### config.mk
export PLATFORM = ihp-sg13g2
export DESIGN_NAME = io_write_buffer
export DESIGN_NICKNAME = d
export VERILOG_FILES = /design/src/rtl/cpu_pkg.sv /design/src/rtl/sync_fifo.sv /design/src/rtl/io_write_buffer.sv
export SDC_FILE = /design/constraint.sdc
export NUM_CORES = 1
export LEC_CHECK = 0
export BUFFER_PORTS_ARGS = -buffer_cell sg13g2_buf_2
export CORE_MARGIN = 22
export CORE_UTILIZATION = 50
export DETAILED_ROUTE_END_ITERATION = 8
export PLACE_DENSITY = 0.77
export SYNTH_ARGS = -nofsm -noshare
export SYNTH_HDL_FRONTEND = slang
export SYNTH_SLANG_ARGS = --single-unit
### constraint.sdc
create_clock -name clk -period 1.75 [get_ports clk]
set_input_delay 0.4375 -clock clk [delete_from_list [all_inputs] [get_ports clk]]
set_output_delay 0.4375 -clock clk [all_outputs]
set_load 0.03 [all_outputs]
### src/rtl/cpu_pkg.sv
// ---------------------------------------------------------------------------
// cpu_pkg
// Shared constants for the small CPU core and its I/O write buffer.
//   WORD_W          : machine word width (address and data)
//   REG_AX..REG_DX  : general register indices
//   OP_*            : instruction opcode constants
//   iobuf_state_t   : output FSM state of io_write_buffer
//   iobuf_lvl_w()   : width needed to count 0..depth entries
// ---------------------------------------------------------------------------
package cpu_pkg;

    localparam int WORD_W = 16;

    localparam logic [1:0] REG_AX = 2'd0;
    localparam logic [1:0] REG_BX = 2'd1;
    localparam logic [1:0] REG_CX = 2'd2;
    localparam logic [1:0] REG_DX = 2'd3;

    localparam logic [3:0] OP_NOP = 4'h0;
    localparam logic [3:0] OP_MOV = 4'h1;
    localparam logic [3:0] OP_ADD = 4'h2;
    localparam logic [3:0] OP_SUB = 4'h3;
    localparam logic [3:0] OP_LDI = 4'h4;
    localparam logic [3:0] OP_JMP = 4'h5;
    localparam logic [3:0] OP_JZ  = 4'h6;
    localparam logic [3:0] OP_RDI = 4'h7;
    localparam logic [3:0] OP_WRO = 4'h8;

    typedef enum logic {
        IDLE = 1'b0,
        SEND = 1'b1
    } iobuf_state_t;

    // A counter holding 0..depth inclusive needs one bit more than the pointer.
    function automatic int iobuf_lvl_w(input int depth);
        return $clog2(depth) + 1;
    endfunction

endpackage

### src/rtl/sync_fifo.sv
// ---------------------------------------------------------------------------
// sync_fifo
// Single-clock FIFO with a combinational view of the head entry, so the
// owner can copy the head into its own register at the same edge it pops.
// Pointers wrap modulo DEPTH (DEPTH must be a power of two, >= 2).
// The owner must never push when full or pop when level is zero.
//   clk, rst (async, active-high)
//   push, wr_data : store wr_data at the write pointer
//   pop           : advance the read pointer
//   rd_data       : entry at the read pointer
//   level         : number of stored entries
//   full          : level == DEPTH
// ---------------------------------------------------------------------------
module sync_fifo
    import cpu_pkg::*;
#(
    parameter int WIDTH = 2 * WORD_W,
    parameter int DEPTH = 4
) (
    input  logic                   clk,
    input  logic                   rst,
    input  logic                   push,
    input  logic                   pop,
    input  logic [WIDTH-1:0]       wr_data,
    output logic [WIDTH-1:0]       rd_data,
    output logic [$clog2(DEPTH):0] level,
    output logic                   full
);

    localparam int PTR_W = $clog2(DEPTH);
    localparam int LVL_W = iobuf_lvl_w(DEPTH);

    logic [WIDTH-1:0] mem [DEPTH];

    logic [PTR_W-1:0] wr_ptr_reg, wr_ptr_next;
    logic [PTR_W-1:0] rd_ptr_reg, rd_ptr_next;
    logic [LVL_W-1:0] level_reg, level_next;

    always_comb begin
        wr_ptr_next = wr_ptr_reg;
        rd_ptr_next = rd_ptr_reg;
        level_next  = level_reg;
        // Power-of-two depth: natural overflow of the pointer is the wrap.
        if (push) wr_ptr_next = wr_ptr_reg + PTR_W'(1);
        if (pop)  rd_ptr_next = rd_ptr_reg + PTR_W'(1);
        unique case ({push, pop})
            2'b10:   level_next = level_reg + LVL_W'(1);
            2'b01:   level_next = level_reg - LVL_W'(1);
            default: level_next = level_reg;
        endcase
    end

    always_ff @(posedge clk or posedge rst) begin
        if (rst) begin
            wr_ptr_reg <= '0;
            rd_ptr_reg <= '0;
            level_reg  <= '0;
        end else begin
            wr_ptr_reg <= wr_ptr_next;
            rd_ptr_reg <= rd_ptr_next;
            level_reg  <= level_next;
        end
    end

    // Storage is deliberately left out of reset; stale entries are never
    // visible because level gates every pop.
    always_ff @(posedge clk) begin
        if (push) mem[wr_ptr_reg] <= wr_data;
    end

    assign rd_data = mem[rd_ptr_reg];
    assign level   = level_reg;
    assign full    = (level_reg == LVL_W'(DEPTH));

endmodule

### src/rtl/io_write_buffer.sv
// ---------------------------------------------------------------------------
// io_write_buffer
// Decouples CPU port writes (WRO) from a slow consumer. Writes go into a
// sync_fifo; a two-state FSM moves the head into a registered output slot
// and presents it with a valid/ready handshake, one transaction per cycle
// when the consumer keeps up.
//   clk, rst (async, active-high)
//   wr_valid, wr_addr, wr_data : CPU write strobe and payload
//   full                       : FIFO holds DEPTH entries (CPU stalls on it)
//   out_valid, out_ready       : output handshake
//   out_addr, out_data         : presented transaction (held while stalled)
//   level                      : FIFO occupancy, output slot not counted
//   overflow, ovf_clr          : sticky dropped-write flag and its clear
//   drop_cnt                   : saturating dropped-write counter, present
//                                only when IOBUF_DROP_CNT_EN is defined
// ---------------------------------------------------------------------------
module io_write_buffer
    import cpu_pkg::*;
#(
    parameter int N     = WORD_W,
    parameter int DEPTH = 4
) (
    input  logic                   clk,
    input  logic                   rst,
    input  logic                   wr_valid,
    input  logic [N-1:0]           wr_addr,
    input  logic [N-1:0]           wr_data,
    output logic                   full,
    output logic                   out_valid,
    input  logic                   out_ready,
    output logic [N-1:0]           out_addr,
    output logic [N-1:0]           out_data,
    output logic [$clog2(DEPTH):0] level,
    output logic                   overflow,
`ifdef IOBUF_DROP_CNT_EN
    input  logic                   ovf_clr,
    output logic [N-1:0]           drop_cnt
`else
    input  logic                   ovf_clr
`endif
);

    iobuf_state_t     state_reg;
    logic [N-1:0]     out_addr_reg;
    logic [N-1:0]     out_data_reg;
    logic             overflow_reg;

    logic             fifo_push;
    logic             fifo_pop;
    logic             fifo_full;
    logic             has_data;
    logic             drop;
    logic [2*N-1:0]   fifo_head;
    logic [$clog2(DEPTH):0] fifo_level;

    // full is sampled before the edge, so a pop at the same edge cannot
    // make room for the write that is arriving now.
    assign fifo_push = wr_valid & ~fifo_full;
    assign drop      = wr_valid &  fifo_full;
    assign has_data  = (fifo_level != '0);
    assign fifo_pop  = has_data & ((state_reg == IDLE) | out_ready);

    sync_fifo #(
        .WIDTH (2 * N),
        .DEPTH (DEPTH)
    ) u_fifo (
        .clk     (clk),
        .rst     (rst),
        .push    (fifo_push),
        .pop     (fifo_pop),
        .wr_data ({wr_addr, wr_data}),
        .rd_data (fifo_head),
        .level   (fifo_level),
        .full    (fifo_full)
    );

    always_ff @(posedge clk or posedge rst) begin
        if (rst) begin
            state_reg    <= IDLE;
            out_addr_reg <= '0;
            out_data_reg <= '0;
        end else begin
            unique case (state_reg)
                IDLE: begin
                    if (has_data) begin
                        {out_addr_reg, out_data_reg} <= fifo_head;
                        state_reg <= SEND;
                    end
                end
                SEND: begin
                    // Without out_ready the slot is held untouched.
                    if (out_ready) begin
                        if (has_data) begin
                            {out_addr_reg, out_data_reg} <= fifo_head;
                        end else begin
                            state_reg <= IDLE;
                        end
                    end
                end
                default: state_reg <= IDLE;
            endcase
        end
    end

    // A drop at the same edge as a clear wins: the event is not lost.
    always_ff @(posedge clk or posedge rst) begin
        if (rst) begin
            overflow_reg <= 1'b0;
        end else if (drop) begin
            overflow_reg <= 1'b1;
        end else if (ovf_clr) begin
            overflow_reg <= 1'b0;
        end
    end

`ifdef IOBUF_DROP_CNT_EN
    logic [N-1:0] drop_cnt_reg;

    always_ff @(posedge clk or posedge rst) begin
        if (rst) begin
            drop_cnt_reg <= '0;
        end else if (drop) begin
            if (ovf_clr) begin
                drop_cnt_reg <= N'(1);
            end else if (drop_cnt_reg != '1) begin
                drop_cnt_reg <= drop_cnt_reg + N'(1);
            end
        end else if (ovf_clr) begin
            drop_cnt_reg <= '0;
        end
    end

    assign drop_cnt = drop_cnt_reg;
`endif

    assign full      = fifo_full;
    assign level     = fifo_level;
    assign out_valid = (state_reg == SEND);
    assign out_addr  = out_addr_reg;
    assign out_data  = out_data_reg;
    assign overflow  = overflow_reg;

endmodule

# == Word level (Yosys, flattened, before mapping) ==
# Memory sizes are Yosys's and may differ from the RTL's.
# Index checks and enable logic that the tools add are counted.
# op_classes
addsub,4
n_eq_ne,4
n_mux,14
bitwise_logic,6
n_reduce_logical,3
# op_table
op,n
2-to-1 mux 16 bit,4
one-hot mux 16 bit (2 select lines),2
2-to-1 mux 1 bit,6
one-hot mux 3 bit (2 select lines),1
adder 2 x 1 -> 2 bit (second input constant),2
nonzero test 2 bit,2
adder 3 x 1 -> 3 bit (second input constant),1
AND 1 bit,3
equality test 3 bit (second input constant),1
nonzero test 3 bit,1
subtractor 3 x 1 -> 3 bit (second input constant),1
equality test 2 x 1 -> 1 bit (second input constant),1
equality test 2 bit (second input constant),1
!= test 2 bit (second input constant),1
inverter 1 bit,2
one-hot mux 1 bit (2 select lines),1
OR 1 bit,1
# word_totals
register_bits,41
ram_bits,128
inputBits,37
mem_count,1
# mem_list
name,words,word_bits,read_ports,rd_clocked_by_memory_dff,write_ports,line_no,rtl
u_fifo.mem,4,32,1,0,1,sync_fifo.sv:33,logic [WIDTH-1:0] mem [DEPTH];

# == Logic depth before layout (Yosys ltp) ==
# Gate-level depths: netlist of run 1.
# depth
ltp_word,5
mapped_depth,7

# == Modules after synthesis ==
# A second synthesis of run 1 with hierarchy kept.
# unflattened
hier_cells,423
area_unflattened_um2,13234.2
# modules_own_cells
mod,instances,cells_each,area_per_inst_um2,seq_area_each_um2
sync_fifo,1,345,10826.5,6613.5
io_write_buffer,1,78,2407.7,1665.6

# == Worst setup path before layout of run 1 ==
# No wires, ideal clock.
# synth_timing
kind,input to register
from,input port wr_valid
to,memory u_fifo.mem[3][10] (netlist name)
setup_time_ns,0.122
arrival_ns,1.073
required_time_ns,1.628
setup_slack_ns,0.555
path_stages,6
n_path_buf,2
path_cell_list,inv_1 > a21oi_2 > and3_1 > buf_8 > buf_8 > mux2_1
# synth_via
elab_chain_cells,3
# synth_lines
item,line_no,rtl
from (decl),io_write_buffer.sv:25,"input logic wr_valid,"
AND 1 bit,io_write_buffer.sv:58,assign fifo_push = wr_valid & ~fifo_full;
2-to-1 mux 1 bit,sync_fifo.sv:68,if (push) mem[wr_ptr_reg] <= wr_data;
2-to-1 mux 1 bit (not written as such),sync_fifo.sv:68,
to (decl),sync_fifo.sv:33,
# Every way passes these cells.

# == Worst setup path after layout of run 1 ==
# layout_timing
from,register u_fifo.level_reg[1] (netlist: u_fifo.level[1])
to,output port full
# layout_via
elab_chain_cells,1
# layout_lines
item,line_no,rtl
from (decl),sync_fifo.sv:37,"logic [LVL_W-1:0] level_reg, level_next;"
from (signal assigned),sync_fifo.sv:61,level_reg <= level_next;
equality test 3 bit,sync_fifo.sv:73,assign full = (level_reg == LVL_W'(DEPTH));
to (decl),io_write_buffer.sv:28,"output logic full,"
# Every way passes these cells.

==> impl_metrics.toml, run 1 <==
[sta]
hold_violations = 0
fin_skew_ps = 4.83
max_freq_mhz = 723
relSlewSlack_pct = 87.3
grt_setup_unrepaired = "no"
min_period_ps = 1380
setup-violations-final = 0
final_max_slew_viol_count = 0
tns_ps = 0
fin_hold_ws_ps = 253
worst_pin_slew_ps = 319
period_share_pct = 79.0
drv_fanout = 1

[clock_tree]
clkLatencyLatePin_ps = 370
tritoncts = "built"
numClockSinks = 169
root_buffer = "buf_8"
cts_made_buffers = 49
clk_pin_slew_worst_paths_ps = 30
htreeDepth = 5
post_cts_resize_count = 0
clockBufferDepth = 3
cts_setup_buffers = 0
ctsHoldBuffers = 0

[grt]
track_usage_pct = 6.98
grt_pass1_wl_um = 33400
grt_overflow = 0
grt_max_degree = 17
antenna_found_initial = 0
first_global_vias = 4628

[synthesis]
syn_area_um2 = 13400
synth_cells = 429
yosysWarnings = 1
avgSynthCellArea_um2 = 31.3
synth_cell_types = 27
synth_seq_cells = 169
yosysSeqAreaShare_pct = 61.6

[floorplan]
tap_cells = 0
die_w_um = 208
io_pins = 75
core_area_um2 = 26600
rows = 43
initial_core_util_pct = 50.5
die_area_um2 = 43200
die_h_um = 208

[setup_path]
cp_max_fo = 8
path_class = "reg -> out"
required_ps = 1310
start_kind = "flop"
path_buf_inv = 1
cp_slowest_cell = "dfrbpq_1"
max_stage_delay_ps = 240
cp_cell_sequence = "nor2_2, and2_1, buf_2"
critPathArrivalTime_ps = 950
critPathCaptureType = "output pin"
path_delay_family = "flip-flops"

[pwr]
ir_drop_v = 0.00737
p_per_area_nw_per_um2 = 1040
leakagePower_nw = 775

[route]
postRouteAntennaNets = 0
drc = 0
post_drt_wl_per_cell_um = 30.8
firstDrtPassIters = 4
vias = 4047
vias_per_cell = 5.73
routed_wl_um = 21800
dr.first_iter.drc_count = 124

[run]
cap_violations = 0

[cells_and_area]
largest_reg_flops = 128
nNetsFinal = 736
final_common_cell = "dfrbpq_1"
num_antenna_cells = 0
layout_common_cells = "dfrbpq_1 (169), mux2_1 (160), tiehi (128)"
utilization_pct = 61.5
area_delta_synth_final_pct = 21.8
layout-drive-gt1-share_pct = 20.7

[status]
violations = "max-fanout violations"
outcome = "finished, violations left"

[worst_hold_path]
hold_path_class = "in -> reg"

[placement]
port-buffer-count = 74
dp_hpwl_um = 16200
gp_congestion = 0.499
-- tightest hold or removal path, cell delays in order --
cell	delay [ps]
buf_2	50
nor2b_1	30
a21o_1	70
-- routing by layer --
layer   global-route usage [%]  wire [um]  up-vias
Metal3                    10.8       9410       26
Metal4                       0        101        2
Metal1                       -          -     2169
Metal5                       0          7        -
Metal2                    17.9      12200     1850
-- area by class of cell --
| type | instances | area, um2 |
|---|---|---|
| clock buffer | 49 | 1500 |
| clock inverter | 9 | 49.0 |
| fill | 1226 | 10200 |
| inverter | 3 | 16.3 |
| multi-input combinational | 226 | 4490 |
| sequential | 169 | 8280 |
| tie | 128 | 929 |
| timing repair buffer | 122 | 1100 |
-- kinds of logic after synthesis --
kind of cell | Yosys count | synth area share [%]
mux | 192 | 30.7
flops | 169 | 61.6
buf+inv | 33 | 4.97
simple gates | 20 | 1.39
compound gates | 9 | 0.783
xor+xnor | 5 | 0.540
other cells | 1 | 0.0540
-- metrics by stage --
stage | total power [mW] | setup slack, ps | instances | instance area, um2
detailed placement | 13.2 | 169 | 648 | 14800
floorplan | 12.3 | 390 | 556 | 14400
global placement | 13.0 | 226 | 648 | 14800
global route | 17.8 | 269 | 706 | 16400
CTS | 17.2 | 335 | 706 | 16400
finish | 17.1 | 367 | 706 | 16400
-- worst paths after layout --
kind                            startpoint           endpoint  slack, ps  cells past startpoint
setup reg to reg           u_fifo.level[1]  u_fifo.mem[3][17]        440                      5
hold reg to reg                out_addr[9]        out_addr[9]        310                      1
hold / removal                     ovf_clr           overflow        250                      3
min in group asynchronous              rst        out_addr[4]        530                      2
max in group asynchronous              rst       out_data[10]        910                      4
setup / recovery           u_fifo.level[1]               full        370                      3
-- power by group --
part / switching (mW) / internal [mW]
Sequential: 0.744 / 7.97
Clock: 1.25 / 2.73
Combinational: 1.71 / 2.70
-- synthesized netlist by cell type (all sizes together) --
| master | instances | share of area, % |
|---|---|---|
| dfrbpq | 169 | 62 |
| mux2 | 160 | 22 |
| mux4 | 32 | 9.1 |
| buf | 30 | 4.8 |
| nor2 | 5 | 0.30 |
| a21oi | 4 | 0.31 |
| nand2 | 4 | 0.24 |
| inv | 3 | 0.12 |
| nor2b | 3 | 0.20 |
| xnor2 | 3 | 0.32 |
| a21o | 2 | 0.19 |
| a221oi | 2 | 0.22 |
| and3 | 2 | 0.19 |
| nand3b | 2 | 0.19 |
| nor3 | 2 | 0.13 |
| xor2 | 2 | 0.22 |
| and2 | 1 | 0.067 |
| nand2b | 1 | 0.067 |
| o21ai | 1 | 0.067 |
| tiehi | 1 | 0.054 |
Power figures use the tool's default switching activity.
==> inputs of run 2 (changes only) <==
--- a/config.mk
+++ b/config.mk
@@ -9,7 +9,7 @@
 export CORE_MARGIN = 22
 export CORE_UTILIZATION = 50
 export DETAILED_ROUTE_END_ITERATION = 8
-export PLACE_DENSITY = 0.77
+export PLACE_DENSITY = 0.8
 export SYNTH_ARGS = -nofsm -noshare
 export SYNTH_HDL_FRONTEND = slang
 export SYNTH_SLANG_ARGS = --single-unit
==> constraint.sdc (replaced) <==
create_clock -name clk -period 1.24 [get_ports clk]
set_input_delay 0.31 -clock clk [delete_from_list [all_inputs] [get_ports clk]]
set_output_delay 0.31 -clock clk [all_outputs]
set_load 0.03 [all_outputs]
==> run 2 against run 1 <==
Net effect: the flow still finishes with violations (max-fanout violations); sequential power increased by 41%; global-route usage rose by 0.10 points; routed wire length rose by 2.6%; largest power group unchanged; largest cell class unchanged; highest routed layer is now Metal4; power grew 43%.
==> impl_metrics.toml, run 2 (synthesis gave the netlist of run 1 again) <==
[clock_tree]
numClockSinks = 169
clockBufferDepth = 3
tritoncts = "built"
htreeDepth = 5
cts_made_buffers = 49
root_buffer = "buf_8"
clk_pin_slew_worst_paths_ps = 30
clkLatencyLatePin_ps = 370

[sta]
fin_hold_ws_ps = 126
hold_violations = 0
worst_slack_ps = 54.9
setup-violations-final = 0
drv_fanout = 1
min_period_ps = 1190
worst_pin_slew_ps = 252
fin_skew_ps = 8.83
grt_setup_unrepaired = "no"
final_max_slew_viol_count = 0
relSlewSlack_pct = 89.9
period_share_pct = 95.6
max_freq_mhz = 844

[grt]
first_global_vias = 4710
track_usage_pct = 7.08
grt_pass1_wl_um = 34100
grt_max_degree = 17
antenna_found_initial = 0
grt_overflow = 0

[route]
dr.first_iter.drc_count = 173
postRouteAntennaNets = 0
vias_per_cell = 5.72
routed_wl_um = 22300
drc = 0
vias = 4095
post_drt_wl_per_cell_um = 31.2
firstDrtPassIters = 4

[setup_path]
max_stage_delay_ps = 200
critPathArrivalTime_ps = 880
path_class = "reg -> out"
cp_max_fo = 6
required_ps = 930
cp_slowest_cell = "dfrbpq_2"
regToRegEndpoint = "out_data[5]"
start_kind = "flop"
critPathCaptureType = "output pin"
startpoint = "u_fifo.level[1]"
ff2ff_setup_slack_ps = 150
cp_cell_sequence = "nor2_2, and2_1, buf_4"
r2r_start = "u_fifo.rd_ptr_reg[0]"
ff2ff_path_depth = 3

[run]
cap_violations = 0

[placement]
dp_hpwl_um = 16700
gp_congestion = 0.499
dp_slack_ps = -3.50
port-buffer-count = 74

[status]
outcome = "finished, violations left"
violations = "max-fanout violations"

[floorplan]
rows = 43
die_h_um = 208
die_w_um = 208
core_area_um2 = 26600
tap_cells = 0
io_pins = 75
initial_core_util_pct = 50.5
die_area_um2 = 43200

[cells_and_area]
final_common_cell = "dfrbpq_1"
nNetsFinal = 746
largest_reg_flops = 128
layout-drive-gt1-share_pct = 23.3
area_delta_synth_final_pct = 23.9
num_antenna_cells = 0
n_fill_cell = 1199
layout_common_cells = "dfrbpq_1 (166), mux2_1 (160), tiehi (128)"

[pwr]
p_per_area_nw_per_um2 = 1470
ir_drop_v = 0.00999
leakagePower_nw = 765

[worst_hold_path]
hold_end = "overflow"
hold_path_class = "in -> reg"
hold_path_depth = 3
hp-start = "ovf_clr"
## run 2: report_power, final
part	switching [mW]	internal, mW	total (mW)
sequential	1.06	11.3	12.3
combinational	2.52	4.00	6.51
clock	1.76	3.85	5.61
total	5.33	19.1	24.4
## run 2: per-stage QoR
| stage | util [%] | power (mW) | cell area, um2 | instances | TNS [ps] |
|---|---|---|---|---|---|
| finish | 62.6 | 24.4 | 16700 | 716 | 0 |
| CTS | 62.5 | 24.5 | 16600 | 715 | 0 |
| global route | 62.6 | 25.4 | 16700 | 716 | 0 |
| global placement | 56.7 | 18.6 | 15100 | 657 | 0 |
| detailed placement | 56.7 | 18.9 | 15100 | 657 | -6.39 |
| floorplan | - | 17.3 | 14400 | 556 | 0 |
## run 2: worst max path at each step
| stage | cells after the start | endpoint | slack [ps] |
|---|---|---|---|
| 2_1_floorplan | 1 | out_addr[0] | 8 |
| 3_3_place_gp | 6 | u_fifo.mem[0][15] | 20 |
| 3_5_place_dp | 6 | u_fifo.mem[0][5] | -3 |
| 4_1_cts | 3 | full | 20 |
| 5_1_grt | 3 | full | 2 |
| 6_report | 3 | full | 50 |
## run 2: layer usage
layer   wire, um  vias to the layer above  share of wire [%]  global-route usage (%)
Metal3      9700                       43                 43                    11.3
Metal4       174                        0               0.78                       0
Metal2     12400                     1848                 56                    17.8
Metal5         0                        -                  0                       0
Metal1         -                     2204                  -                       -
## run 2: layout make-up
class	count	area, um2	area share (%)
Tie cell	128	929	5.58
Multi-Input combinational cell	226	4490	26.9
Sequential cell	169	8280	49.7
Clock inverter	9	49.0	0.294
Timing Repair Buffer	132	1390	8.32
Clock buffer	49	1500	9.03
Inverter	3	16.3	0.0980
## run 2: timing repair
| action | in CTS | in global routing |
|---|---|---|
| setup buffers | 0 | 1 |
| hold buffers | 0 | 0 |
| gates resized for setup | 1 | 3 |
| endpoints found under the setup margin | 1 | 1 |
| cloned | 0 | 0 |
## run 2: worst max-delay path, delay by kind of cell (launching register included)
family	cells	cell delay [ps]
flops	1	200
simple gates	2	180
buf+inv	1	110
